### config.mk
export PLATFORM = asap7
export DESIGN_NAME = bus_arbiter
export DESIGN_NICKNAME = d
export VERILOG_FILES = /design/src/rtl/bus_arbiter_pkg.sv /design/src/rtl/bus_arbiter_rr_pick.sv /design/src/rtl/bus_arbiter.sv
export SDC_FILE = /design/constraint.sdc
export NUM_CORES = 1
export LEC_CHECK = 0
export BUFFER_PORTS_ARGS = -buffer_cell BUFx2_ASAP7_75t_R
export CORE_MARGIN = 1.5
export CORE_UTILIZATION = 63
export CORNER = BC
export CTS_CLUSTER_DIAMETER = 50
export DETAILED_ROUTE_END_ITERATION = 6
export GPL_TIMING_DRIVEN = 0
export PLACE_DENSITY = 0.83
export SLEW_MARGIN = 20
export SYNTH_ARGS = -nofsm -noshare
export SYNTH_HDL_FRONTEND = slang
export SYNTH_SLANG_ARGS = --single-unit
### constraint.sdc
# times in ps, capacitances in fF
create_clock -name CLK -period 520 [get_ports CLK]
set_input_delay 52 -clock CLK [delete_from_list [all_inputs] [get_ports CLK]]
set_output_delay 52 -clock CLK [all_outputs]
set_load 5 [all_outputs]
### src/rtl/bus_arbiter_pkg.sv
// bus_arbiter_pkg: shared sizes and FSM state type for the 8-way bus arbiter.
//   NREQ  - number of requesters sharing the data bus
//   SEL_W - width of the mux select / owner index
//   BC_W  - width of the per-grant beat counter
package bus_arbiter_pkg;

  localparam int unsigned NREQ  = 8;
  localparam int unsigned SEL_W = 3;
  localparam int unsigned BC_W  = 8;

  typedef enum logic [1:0] {
    ST_IDLE  = 2'd0,
    ST_GRANT = 2'd1,
    ST_TURN  = 2'd2
  } state_t;

endpackage

### src/rtl/bus_arbiter_rr_pick.sv
// bus_arbiter_rr_pick: combinational round-robin winner selection.
//   REQ   [NREQ-1:0]  request vector
//   PTR   [SEL_W-1:0] highest-priority index for this round
//   VALID             at least one request present
//   IDX   [SEL_W-1:0] first requesting index scanning PTR, PTR+1, ... mod NREQ
module bus_arbiter_rr_pick
  import bus_arbiter_pkg::*;
(
  input  logic [NREQ-1:0]  REQ,
  input  logic [SEL_W-1:0] PTR,
  output logic             VALID,
  output logic [SEL_W-1:0] IDX
);

  logic [2*NREQ-1:0] dbl;
  logic [NREQ-1:0]   rot;
  logic [SEL_W-1:0]  off;

  // Rotate so PTR lands at bit 0, find the lowest set bit, then rotate the
  // offset back; the SEL_W-bit add wraps mod NREQ.
  always_comb begin
    dbl   = {REQ, REQ};
    rot   = dbl[PTR +: NREQ];
    off   = '0;
    for (int unsigned k = NREQ; k > 0; k--) begin
      if (rot[k-1]) off = SEL_W'(k - 1);
    end
    VALID = |rot;
    IDX   = PTR + off;
  end

endmodule

### src/rtl/bus_arbiter.sv
// bus_arbiter: round-robin owner selection for the shared 32-bit data bus.
// Grants one requester at a time, holds the grant across a multi-beat
// transfer, and inserts one dead turnaround cycle between owners.
//   CLK      clock, all state on rising edge
//   RST      synchronous active-high reset
//   REQ      [7:0] per-requester bus request, held for the whole transfer
//   LAST     current owner's final beat (sampled only while granted)
//   GNT      [7:0] one-hot grant, zero when no owner
//   SEL      [2:0] current / most recent owner, drives the bus mux select
//   BUSY     grant active (== |GNT)
//   TIMEOUT  one-cycle pulse when a grant ends purely on the beat limit
// MAX_BEATS (1..255) bounds the number of GRANT cycles per owner.
module bus_arbiter
  import bus_arbiter_pkg::*;
#(
  parameter int unsigned MAX_BEATS = 16
)
(
  input  logic             CLK,
  input  logic             RST,
  input  logic [NREQ-1:0]  REQ,
  input  logic             LAST,
  output logic [NREQ-1:0]  GNT,
  output logic [SEL_W-1:0] SEL,
  output logic             BUSY,
  output logic             TIMEOUT
);

  localparam logic [BC_W-1:0] BC_LIMIT = BC_W'(MAX_BEATS - 1);

  state_t           state;
  logic [SEL_W-1:0] ptr;
  logic [BC_W-1:0]  bc;

  logic             pick_valid;
  logic [SEL_W-1:0] pick_idx;
  logic             limit_hit;
  logic             req_drop;
  logic             grant_end;

  bus_arbiter_rr_pick u_rr_pick (
    .REQ   (REQ),
    .PTR   (ptr),
    .VALID (pick_valid),
    .IDX   (pick_idx)
  );

  always_comb begin
    limit_hit = (bc == BC_LIMIT);
    req_drop  = !REQ[SEL];
    grant_end = LAST || req_drop || limit_hit;
  end

  always_ff @(posedge CLK) begin
    if (RST) begin
      state   <= ST_IDLE;
      GNT     <= '0;
      SEL     <= '0;
      BUSY    <= 1'b0;
      TIMEOUT <= 1'b0;
      ptr     <= '0;
      bc      <= '0;
    end else begin
      TIMEOUT <= 1'b0;
      case (state)
        ST_IDLE, ST_TURN: begin
          if (pick_valid) begin
            state <= ST_GRANT;
            GNT   <= NREQ'(1) << pick_idx;
            SEL   <= pick_idx;
            BUSY  <= 1'b1;
            bc    <= '0;
          end else begin
            state <= ST_IDLE;
          end
        end
        ST_GRANT: begin
          if (grant_end) begin
            // SEL is left on the old owner so the mux output stays stable
            // through the turnaround cycle.
            state   <= ST_TURN;
            GNT     <= '0;
            BUSY    <= 1'b0;
            ptr     <= SEL + SEL_W'(1);
            TIMEOUT <= limit_hit && !LAST && !req_drop;
          end else begin
            bc <= bc + BC_W'(1);
          end
        end
        default: begin
          state <= ST_IDLE;
          GNT   <= '0;
          BUSY  <= 1'b0;
        end
      endcase
    end
  end

endmodule

* After elaboration in Yosys (flattened, before gate mapping)
Cells that the tools add are included.
** Storage, ports and cells
- Input port bits :: 11
- Logic and storage cells :: 58
- Output and inout port bits :: 13
- Flip-flop bits (word level) :: 26
** Operators by class
- Bitwise operators :: 2
- Equal/unequal tests :: 6
- $lt $le $gt $ge :: 1
- Shifts and indexed selects :: 2
- Reduce and logical (&&, ||, !) cells :: 15
- Multiplexer cells :: 22
- Add/subtract/negate cells :: 3
** Operators with widths (count)
- 8-bit two-way mux :: 4
- 8-bit case mux with 2 select lines :: 2
- 3-bit two-way mux :: 8
- 16-bit by 4-bit variable part select with 8-bit output :: 1
- 8-bit by 1-bit adder with 8-bit output, second input constant :: 1
- 8-bit by 4-bit equality test with 1-bit output, second input constant :: 1
- 8-bit OR reduction :: 1
- 1-bit by 3-bit << shifter with 8-bit output, first input constant :: 1
- 2-bit != test, second input constant :: 3
- 2-bit AND reduction :: 3
- 3-bit by 4-bit less-than comparator with 1-bit output, second input constant :: 1
- 1-bit two-way mux :: 4
- 2-bit case mux with 2 select lines :: 1
- 3-bit by 1-bit adder with 3-bit output, second input constant :: 1
- 3-bit adder :: 1
- 1-bit binary-select mux with 3-bit select :: 1
- 3-bit AND reduction :: 1
- 3-bit OR reduction :: 1
- 2-bit by 1-bit equality test with 1-bit output, second input constant :: 1
- 2-bit equality test, second input constant :: 1
- 1-bit logical AND :: 2
- 1-bit logical NOT :: 2
- 2-bit logical NOT :: 1
- 1-bit logical OR :: 2
- other kinds (5) :: 6

* Longest topological paths before layout
Gate-level depths: netlist of run 1.
- Depth after elaboration :: 13
- Gate-level depth with buffers :: 15
- Gate-level depth less buffers :: 13

* Modules after synthesis
A second synthesis of run 1 with hierarchy kept.
** Second synthesis, totals
- Cells, all modules :: 276
- Area, all modules :: 32.951 um^2
** Modules (own cells, without submodules)
- bus_arbiter :: area each 21.097 um^2, times used 1, sequential area each 7.582 um^2, cells an instance 177
- bus_arbiter_rr_pick :: area each 11.854 um^2, times used 1, sequential area each 0.000 um^2, cells an instance 99

* Least setup slack after synthesis of run 1
Ideal clock, no wire load.
- Kind :: register to register
- Start point :: reg ptr[1]
- End point :: reg GNT[0]
- Buffers on the path :: 2
- Clock period less this slack :: 336.5 ps
- Arrival :: 321.1 ps
- Data required time :: 504.6 ps
- Path slack :: 183.5 ps
- Setup time :: 15.4 ps
- Cell stages (with the launch flop) :: 15
- Path through :: DFFHQNx1 BUFx4f BUFx2 OA211x2 OR3x1 OA211x2 AO211x2 AND2x2 OA21x2 OR2x2 FAx1 XNOR2x2 INVx1 AND2x2 AO32x1
** On the way
- Word-level cells in the longest chain between the ends :: 13
- Elaborated cells between the ends (all ways) :: 16
- Those cells by class :: add/sub (1); eq/ne (1); shift (2); mux (10); reduce/logical (2)
** RTL lines
- start, declared :: line bus_arbiter.sv:32 : logic [SEL_W-1:0] ptr;
- start signal, assigned :: line bus_arbiter.sv:84 : ptr <= SEL + SEL_W'(1);
- 16-bit by 4-bit variable part select with 8-bit output :: line bus_arbiter_rr_pick.sv:23 : rot = dbl[PTR +: NREQ];
- 3-bit two-way mux (8 in a row) :: line bus_arbiter_rr_pick.sv:26 : if (rot[k-1]) off = SEL_W'(k - 1);
- 3-bit adder :: line bus_arbiter_rr_pick.sv:29 : IDX = PTR + off;
- 1-bit by 3-bit << shifter with 8-bit output :: line bus_arbiter.sv:69 : GNT <= NREQ'(1) << pick_idx;
- 8-bit two-way mux :: line bus_arbiter.sv:67 : if (pick_valid) begin
- 8-bit case mux with 2 select lines :: line bus_arbiter.sv:65 : case (state)
- end signal, assigned :: line bus_arbiter.sv:69
- end, declared :: line bus_arbiter.sv:23 : output logic [NREQ-1:0] GNT,
Parallel ways exist; a longest one is shown, timed or not. The select of a mux whose other input is x is not followed.
A chain may end at the register's enable or synchronous reset.

* Final worst setup path of run 1
- Start point :: reg ptr[1]
- End point :: reg GNT[4]
** On the way
- Word-level cells in the longest chain between the ends :: 13
- Elaborated cells between the ends (all ways) :: 16
- Those cells by class :: add/sub (1); eq/ne (1); shift (2); mux (10); reduce/logical (2)
** RTL lines
- 16-bit by 4-bit variable part select with 8-bit output :: line bus_arbiter_rr_pick.sv:23
- 3-bit two-way mux (8 in a row) :: line bus_arbiter_rr_pick.sv:26
- 3-bit adder * :: line bus_arbiter_rr_pick.sv:29
- named net pick_idx[1] :: line bus_arbiter.sv:36 : logic [SEL_W-1:0] pick_idx;
- 1-bit by 3-bit << shifter with 8-bit output * :: line bus_arbiter.sv:69
- 8-bit two-way mux * :: line bus_arbiter.sv:67
- 8-bit case mux with 2 select lines * :: line bus_arbiter.sv:65
Mark *: on every way through the listed nets, which the timed path passes. The rest lies on a longest branch. The select of a mux whose other input is x is not followed.

==> run_results.csv, run 1 <==
group,metric,value,unit
worst_setup_path,r2r-start,"ptr[1]$_SDFFE_PP0P_",
synthesis,post_synth_main_area_contributors,"DFFHQNx1_ASAP7_75t_R (28%), OA211x2_ASAP7_75t_R (12%), NAND2x1_ASAP7_75t_R (7.6%)",
worst_setup_path,timing.critical_path.cells,"BUFx4f > BUFx2 > OA211x2 > OR3x1 > OA211x2 > AO211x2 > AND2x2 > OA21x2 > OR2x2 > FAx1 > INVx1 > AO32x1",
synthesis,ys_warn_count,1,
clock_network,cts_setup_buffers,0,
synthesis,netlist.area_leader.share,28.5,%
synthesis,post_synth_instance_area,26.6,µm²
cells_and_area,layout.core_utilization,74.2,%
min_path,timing.hold.worst.class,"input port to register",
min_path,hold_end,"BUSY$_SDFFE_PP0P_",
global_routing,groute.usage.overall,6.59,%
worst_setup_path,timing_worst_setup_path_type,"register to register",
job,maxCapViolCount,0,
min_path,min_from,"RST",
power,leakagePower,18.6,nW
route,post_drt_via_cell_ratio,6.87,
placed_design,post-dp-hpwl,381,µm
placed_design,dp_slack,168,ps
route,num_vias,2012,
timing,setup_repair_after_global_routing_missed_its_margin,"false",
power,internal-power,0.176,mW
timing,finalHoldViolations,0,
synthesis,syn_inst,221,
die,die_height,9.50,µm
power,power.density,9640,nW/µm²
cells_and_area,layout-drive-gt1-share,43.3,%
cells_and_area,layout.cells.most_common,"BUFx2_ASAP7_75t_R",
cells_and_area,area_growth,12.1,%
timing,period_minus_slack,355,ps
power,pwr_total,0.288,mW
timing,finalClockSkew,5.09,ps
synthesis,synth-seq-area-share,28.5,%
die,fp-row-count,23,
die,coreArea,40.2,µm²
timing,achievable-frequency,2.82,GHz
route,detail_route.iter0.violations,78,
clock_network,clock_tree.root_cell,"BUFx2_ASAP7_75t_R",
timing,timing.final.crit_share,68.2,%
clock_network,hold_buffers,0,
cells_and_area,finish.instance_area,29.9,µm²
worst_setup_path,timing.reg2reg.setup_slack,165,ps
cells_and_area,n_antenna_cell,0,
clock_network,deepest_clock_path_buffer_count,2,
synthesis,yosys.area.top_type,"DFFHQNx1_ASAP7_75t_R",
cells_and_area,final-seq-area,7.58,µm²
route,drt-pass1-iter-count,3,
power,sw_frac_of_total,38.8,%
cells_and_area,multi_input_area,16.7,µm²
power,power.net_switching,0.112,mW
synthesis,synthesis.area_per_instance,0.121,µm²
timing,finalSetupTns,0,ps
clock_network,clock_latency,39,ps
worst_setup_path,worst_path_most_repeated_cell,"OA211x2_ASAP7_75t_R",
worst_setup_path,cp.required,550,ps
placed_design,place.detailed.instances,289,
timing,final_max_slew_viol_count,0,
outcome,status,"finished clean",
worst_setup_path,worstSetupStartpointType,"register",
worst_setup_path,endpoint_kind_of_the_worst_setup_timing_path,"register",
global_routing,grt_pass1_vias,1849,
worst_setup_path,path_max_fanout,10,
synthesis,synthesis.nets,233,
placed_design,finalWeightedCongestion,0.522,
worst_setup_path,critical_path_arrival,384,ps
synthesis,synth_cell_type_count,31,
min_path,min_delay_path_depth,2,
clock_network,clk_transition_reported_paths,35,ps
die,die-width,9.50,µm
worst_setup_path,critical_path.reg2reg.endpoint,"GNT[4]$_SDFFE_PP0P_",
global_routing,grt_max_degree,16,
synthesis,ys_ff_latch,26,
timing,max_slew_margin,79.3,%
cells_and_area,commonest_non_fill_non_tap_cells_in_the_layout,"BUFx2_ASAP7_75t_R (32), INVx1_ASAP7_75t_R (29), OA211x2_ASAP7_75t_R (27)",
power,maximum_vdd_drop,0.00278,V
global_routing,gr-total-overflow,0,
die,design.die.area,90.3,µm²
clock_network,cts_tree,"built",
worst_setup_path,timing.critical_path.slowest_cell_delay,56,ps
clock_network,clock_sink_count,26,
timing,timing_worst_slew_pin_value,66.3,ps
power,pwr-share-clk,11.2,%
cells_and_area,layoutNonFillerInstCount,293,
clock_network,ctsHtreeMaxLevel,1,
die,i_o_pin_count,24,
route,drc_violations_left,0,
placed_design,buffer_ports.inserted,22,
worst_setup_path,r2r.worst_path.cells,12,
cells_and_area,nFillCells,235,
timing,finalSetupViolations,0,
power,comb_power_share,55.9,%
global_routing,global_route_wire_length_before_repair,785,µm
clock_network,postCtsResizedCells,0,
cells_and_area,fin_nets,260,
timing,worst_hold_slack,26.6,ps
die,initial_core_util,66.2,%
route,antenna_violating_nets_post_route,0,
worst_setup_path,worst_path_max_delay_cell,"FAx1_ASAP7_75t_R",
power,p_seq_share,32.8,%
timing,finalWorstSetupSlack,165,ps
placed_design,dpl-instance-area,29.6,µm²
route,routed_wirelength,472,µm
clock_network,cts_inserted_buffers,3,
route,routedWlPerCell,1.61,µm
power groups by stage:
stage / Sequential (mW) / Combinational, mW / Clock [mW]
after floorplan: 0.0971 / 0.141 / 0
after global placement: 0.0976 / 0.160 / 0
after detailed placement: 0.0976 / 0.161 / 0
after CTS: 0.0946 / 0.161 / 0.0330
after global routing: 0.0951 / 0.167 / 0.0359
final: 0.0946 / 0.161 / 0.0324
worst max-delay path by stage:
stage / startpoint / end / slack [ps] / cells after the start
3_5_place_dp: ptr[1]$_SDFFE_PP0P_ / GNT[4]$_SDFFE_PP0P_ / 168 / 12
2_1_floorplan: ptr[1]$_SDFFE_PP0P_ / GNT[0]$_SDFFE_PP0P_ / 183 / 14
3_3_place_gp: ptr[1]$_SDFFE_PP0P_ / GNT[4]$_SDFFE_PP0P_ / 168 / 12
5_1_grt: ptr[1]$_SDFFE_PP0P_ / GNT[0]$_SDFFE_PP0P_ / 155 / 12
6_report: ptr[1]$_SDFFE_PP0P_ / GNT[4]$_SDFFE_PP0P_ / 165 / 12
4_1_cts: ptr[1]$_SDFFE_PP0P_ / GNT[4]$_SDFFE_PP0P_ / 167 / 12
registers in the layout (all words and copies together) (netlist names):
| signal | flops |
|---|---|
| state | 2 |
| SEL | 3 |
| bc | 8 |
| TIMEOUT | 1 |
| GNT | 8 |
| BUSY | 1 |
| ptr | 3 |
synth_stat cells, drive strengths merged:
master and count:
MAJ 1, DFFHQN 26, AND3 5, AND2 10, XNOR2 5, AOI211 1
XOR2 6, NAND2 23, AO21 7, OA21 17, AO32 8, INV 30
AND4 3, OA211 27, OR3 7, AND5 1, OR2 2, FA 1
OR4 6, NOR3 3, NAND3 1, OR5 2, NOR2 7, AO211 1
OAI21 8, BUF 11, AOI21 2
worst max-delay path: cells and delay by family (launching register included):
| kind | cells | cell delay [ps] |
|---|---|---|
| flip-flops | 1 | 49 |
| buffers and inverters | 3 | 66 |
| AO/OA/AOI/OAI | 5 | 114 |
| adder cells (fa/ha/maj) | 1 | 56 |
| AND/OR/NAND/NOR | 3 | 57 |
cell type report:
cell class | instances | share of cell area, %
clock buffers | 3 | 0.732
multi-input cells | 154 | 56.0
clock inverters | 1 | 0.244
flip-flops and latches | 26 | 25.4
inverters | 30 | 4.49
well taps | 46 | 4.49
repair buffers | 22 | 5.37
plain buffers | 11 | 3.27
routing by layer:
layer | part of all wire (%) | routed length, µm | up-vias | global-route usage (%)
M1 | - | - | 831 | -
M6 | 0 | 0 | 0 | 0
M2 | 38 | 181 | 1071 | 15.3
M5 | 1.7 | 8 | 0 | 1.13
M3 | 49 | 231 | 98 | 13.1
M4 | 11 | 50 | 12 | 2.37
M7 | 0 | 0 | - | 0
logic make-up after synthesis:
| logic type | share of synthesized area (%) |
|---|---|
| buffers and inverters | 8.70 |
| XOR/XNOR | 6.62 |
| flip-flops | 28.5 |
| adder cells (fa/ha/maj) | 1.26 |
| AND/OR/NAND/NOR | 24.9 |
| AO/OA/AOI/OAI | 30.0 |
No activity file was read; power rests on OpenSTA's default activity.
==> run 2, diff against run 1 <==
- ABC_AREA: default -> 1
- CORE_UTILIZATION: 63 -> 55
- PLACE_DENSITY: 0.83 -> 0.75
- clock period: 520 -> 285 ps (I/O delays scaled with it)
==> run_results.csv, run 2 <==
group,metric,value,unit
power,comb_power_share,67.4,%
timing,worst_hold_slack,10.5,ps
power,internal-power,0.366,mW
timing,timing.final.crit_share,114,%
job,maxCapViolCount,0,
synthesis,post_synth_instance_area,36.1,µm²
clock_network,clock_latency,38,ps
worst_setup_path,cp.required,311,ps
timing,achievable-frequency,3.09,GHz
worst_setup_path,critical_path_arrival,349,ps
cells_and_area,layoutNonFillerInstCount,421,
clock_network,ctsHtreeMaxLevel,1,
power,leakagePower,29.7,nW
cells_and_area,layout-drive-gt1-share,36.6,%
die,fp-row-count,29,
cells_and_area,layout_top_registers,"GNT: 8 flops, bc: 8 flops",
timing,setup_repair_after_global_routing_missed_its_margin,"true",
cells_and_area,layout.cells.most_common,"NAND2x1_ASAP7_75t_R",
min_path,min_from,"RST",
clock_network,cts_tree,"built",
timing,finalSetupTns,-351,ps
outcome,status,"complete, but fails checks",
global_routing,groute.usage.overall,6.73,%
worst_setup_path,path_max_fanout,8,
clock_network,cts_inserted_buffers,3,
cells_and_area,finish.instance_area,43.7,µm²
die,i_o_pin_count,24,
synthesis,synthTopCellsByCount,"NAND2x1_ASAP7_75t_R (55), AOI21x1_ASAP7_75t_R (41), INVx1_ASAP7_75t_R (41)",
worst_setup_path,critical_path.reg2reg.endpoint,"GNT[5]$_SDFFE_PP0P_",
placed_design,place.detailed.instances,382,
outcome,violations,"negative setup slack",
synthesis,post_synth_main_area_contributors,"DFFHQNx1_ASAP7_75t_R (21%), NAND2x1_ASAP7_75t_R (13%), AOI21x1_ASAP7_75t_R (13%)",
timing,finalClockSkew,4.23,ps
global_routing,gr-total-overflow,0,
timing,finalWorstSetupSlack,-38.7,ps
worst_setup_path,setup.worst_path.start,"ptr[0]$_SDFFE_PP0P_",
timing,finalHoldViolations,0,
worst_setup_path,worstSetupEndpoint,"GNT[5]$_SDFFE_PP0P_",
synthesis,yosys.area.top_type,"DFFHQNx1_ASAP7_75t_R",
power,maximum_vdd_drop,0.00322,V
synthesis,syn_inst,302,
placed_design,dp_slack,-57.7,ps
power,p_seq_share,24.5,%
synthesis,netlist.area_leader.share,21.0,%
timing,finalSetupViolations,15,
route,drc_violations_left,0,
worst_setup_path,timing_worst_setup_path_type,"register to register",
die,design.die.area,123,µm²
clock_network,clk_transition_reported_paths,32,ps
worst_setup_path,r2r-start,"ptr[0]$_SDFFE_PP0P_",
clock_network,clock_tree.root_cell,"BUFx2_ASAP7_75t_R",
synthesis,synth_most_common_cell,"NAND2x1_ASAP7_75t_R",
synthesis,synthesis.area_per_instance,0.119,µm²
synthesis,dominantRegCellSynth,"DFFHQNx1_ASAP7_75t_R",
route,routedWlPerCell,1.61,µm
die,die-width,11.1,µm
die,die_height,11.1,µm
route,routed_wirelength,677,µm
cells_and_area,fin_nets,377,
die,coreArea,63.0,µm²
global_routing,grt_max_degree,14,
worst_setup_path,worstSetupStartpointType,"register",
clock_network,deepest_clock_path_buffer_count,2,
worst_setup_path,endpoint_kind_of_the_worst_setup_timing_path,"register",
timing,final_max_slew_viol_count,0,
power,power.density,15400,nW/µm²
timing,period_minus_slack,324,ps
power,pwr-share-clk,8.1,%
global_routing,grt_pass1_vias,2456,
power,power.net_switching,0.309,mW
synthesis,asyncSetResetFlopFracSynth,0,%
clock_network,clock_sink_count,26,
cells_and_area,layout.core_utilization,69.4,%
synthesis,synth-seq-area-share,21.0,%
route,detail_route.iter0.violations,37,
worst_setup_path,timing.reg2reg.setup_slack,-39,ps
timing,timing_worst_slew_pin_value,49.3,ps
die,initial_core_util,57.3,%
power,pwr_total,0.675,mW
cells_and_area,area_growth,21.3,%
route,antenna_violating_nets_post_route,0,
synthesis,synthesis.nets,314,
placed_design,finalWeightedCongestion,0.540,
timing,max_slew_margin,84.6,%
placed_design,dpl-instance-area,39.5,µm²
power,sw_frac_of_total,45.8,%
route,post_drt_via_cell_ratio,6.27,
cells_and_area,commonest_non_fill_non_tap_cells_in_the_layout,"NAND2x1_ASAP7_75t_R (50), AOI21x1_ASAP7_75t_R (41), INVx1_ASAP7_75t_R (37)",
synthesis,ys_ff_latch,26,
worst_setup_path,r2r.worst_path.cells,18,
global_routing,global_route_wire_length_before_repair,1110,µm
route,num_vias,2640,
synthesis,ys_warn_count,1,
cells_and_area,n_antenna_cell,0,
placed_design,post-dp-hpwl,513,µm
min_path,timing.hold.worst.class,"input port to register",
route,drt-pass1-iter-count,5,
synthesis,synth_cell_type_count,33,
placed_design,buffer_ports.inserted,22,
-- run 2: cell count changes after synthesis, sizes merged, moves of 6 or more --
cell | previous run | this run
NAND3 | 1 | 10
OA21 | 17 | 9
AO32 | 8 | 0
AND2 | 10 | 4
NOR2 | 7 | 17
AOI21 | 2 | 41
OAI21 | 8 | 29
OR3 | 7 | 1
OA211 | 27 | 3
NAND2 | 23 | 66
INV | 30 | 44
-- run 2: worst min-delay path by stage --
stage	depth (start not counted)	endpoint	slack, ps
CTS	3	bc[4]$_SDFFE_PP0P_	10
global placement	2	bc[4]$_SDFFE_PP0P_	42
global route	3	bc[4]$_SDFFE_PP0P_	9
detailed placement	2	bc[4]$_SDFFE_PP0P_	41
finish	3	bc[4]$_SDFFE_PP0P_	10
floorplan	2	bc[4]$_SDFFE_PP0P_	40
-- run 2: worst max-delay path, stage by stage (launching register included) --
cell and delay, ps:
DFFHQNx1_ASAP7_75t_R 43, BUFx12_ASAP7_75t_R 22, INVx11_ASAP7_75t_R 8, BUFx12f_ASAP7_75t_R 16, BUFx3_ASAP7_75t_R 14, NAND2x1_ASAP7_75t_R 9, AOI21x1_ASAP7_75t_R 11, OAI21x1_ASAP7_75t_R 15
NAND2x2_ASAP7_75t_R 11, INVx2_ASAP7_75t_R 7, OAI21x1_ASAP7_75t_R 10, NAND3x1_ASAP7_75t_R 20, FAx1_ASAP7_75t_R 21, XOR2x2_ASAP7_75t_R 28, XOR2x2_ASAP7_75t_R 27, INVx2_ASAP7_75t_R 8
NOR2x2_ASAP7_75t_R 13, NAND3x1_ASAP7_75t_R 11, AOI21x1_ASAP7_75t_R 9
-- run 2: layer usage --
metal  GRT usage [%]  share of wire [%]  vias up  wire length [µm]
M1                 -                  -     1095                 -
M2              15.9                 41     1419               276
M3              13.8                 51      105               346
M4              1.44                5.9       21                40
M5              1.15                2.1        0                14
M6                 0                  0        0                 0
M7                 0                  0        -                 0
-- run 2: area by class of cell --
type	instances	area, µm²
Multi-Input combinational cell	217	24.6
Tap cell	58	1.69
Timing Repair Buffer	58	5.21
Sequential cell	26	7.58
Clock buffer	3	0.219
Inverter	44	2.19
Fill cell	334	19.3
Buffer	15	2.29
-- run 2: cell families after synthesis --
family          share of synthesized area, %
buf+inv                                 12.2
fa+ha+maj                              0.566
xor+xnor                                5.34
compound gates                          28.3
flops                                   21.0
simple gates                            32.6
-- run 2: power by group through the flow --
stage,combinational (mW),clock (mW),sequential [mW]
floorplan,0.341,0,0.171
global placement,0.379,0,0.172
detailed placement,0.381,0,0.172
CTS,0.423,0.0550,0.166
global route,0.472,0.0587,0.166
finish,0.455,0.0548,0.166
-- run 2: repair_timing --
item                                   4_1_cts  5_1_grt
endpoints found under the hold margin        2        0
setup buffers                               20       14
setup endpoints to repair                   14       17
hold buffers                                 1        0
resized for setup                            7        8
cloned                                       0        1
pin swaps                                   21       19
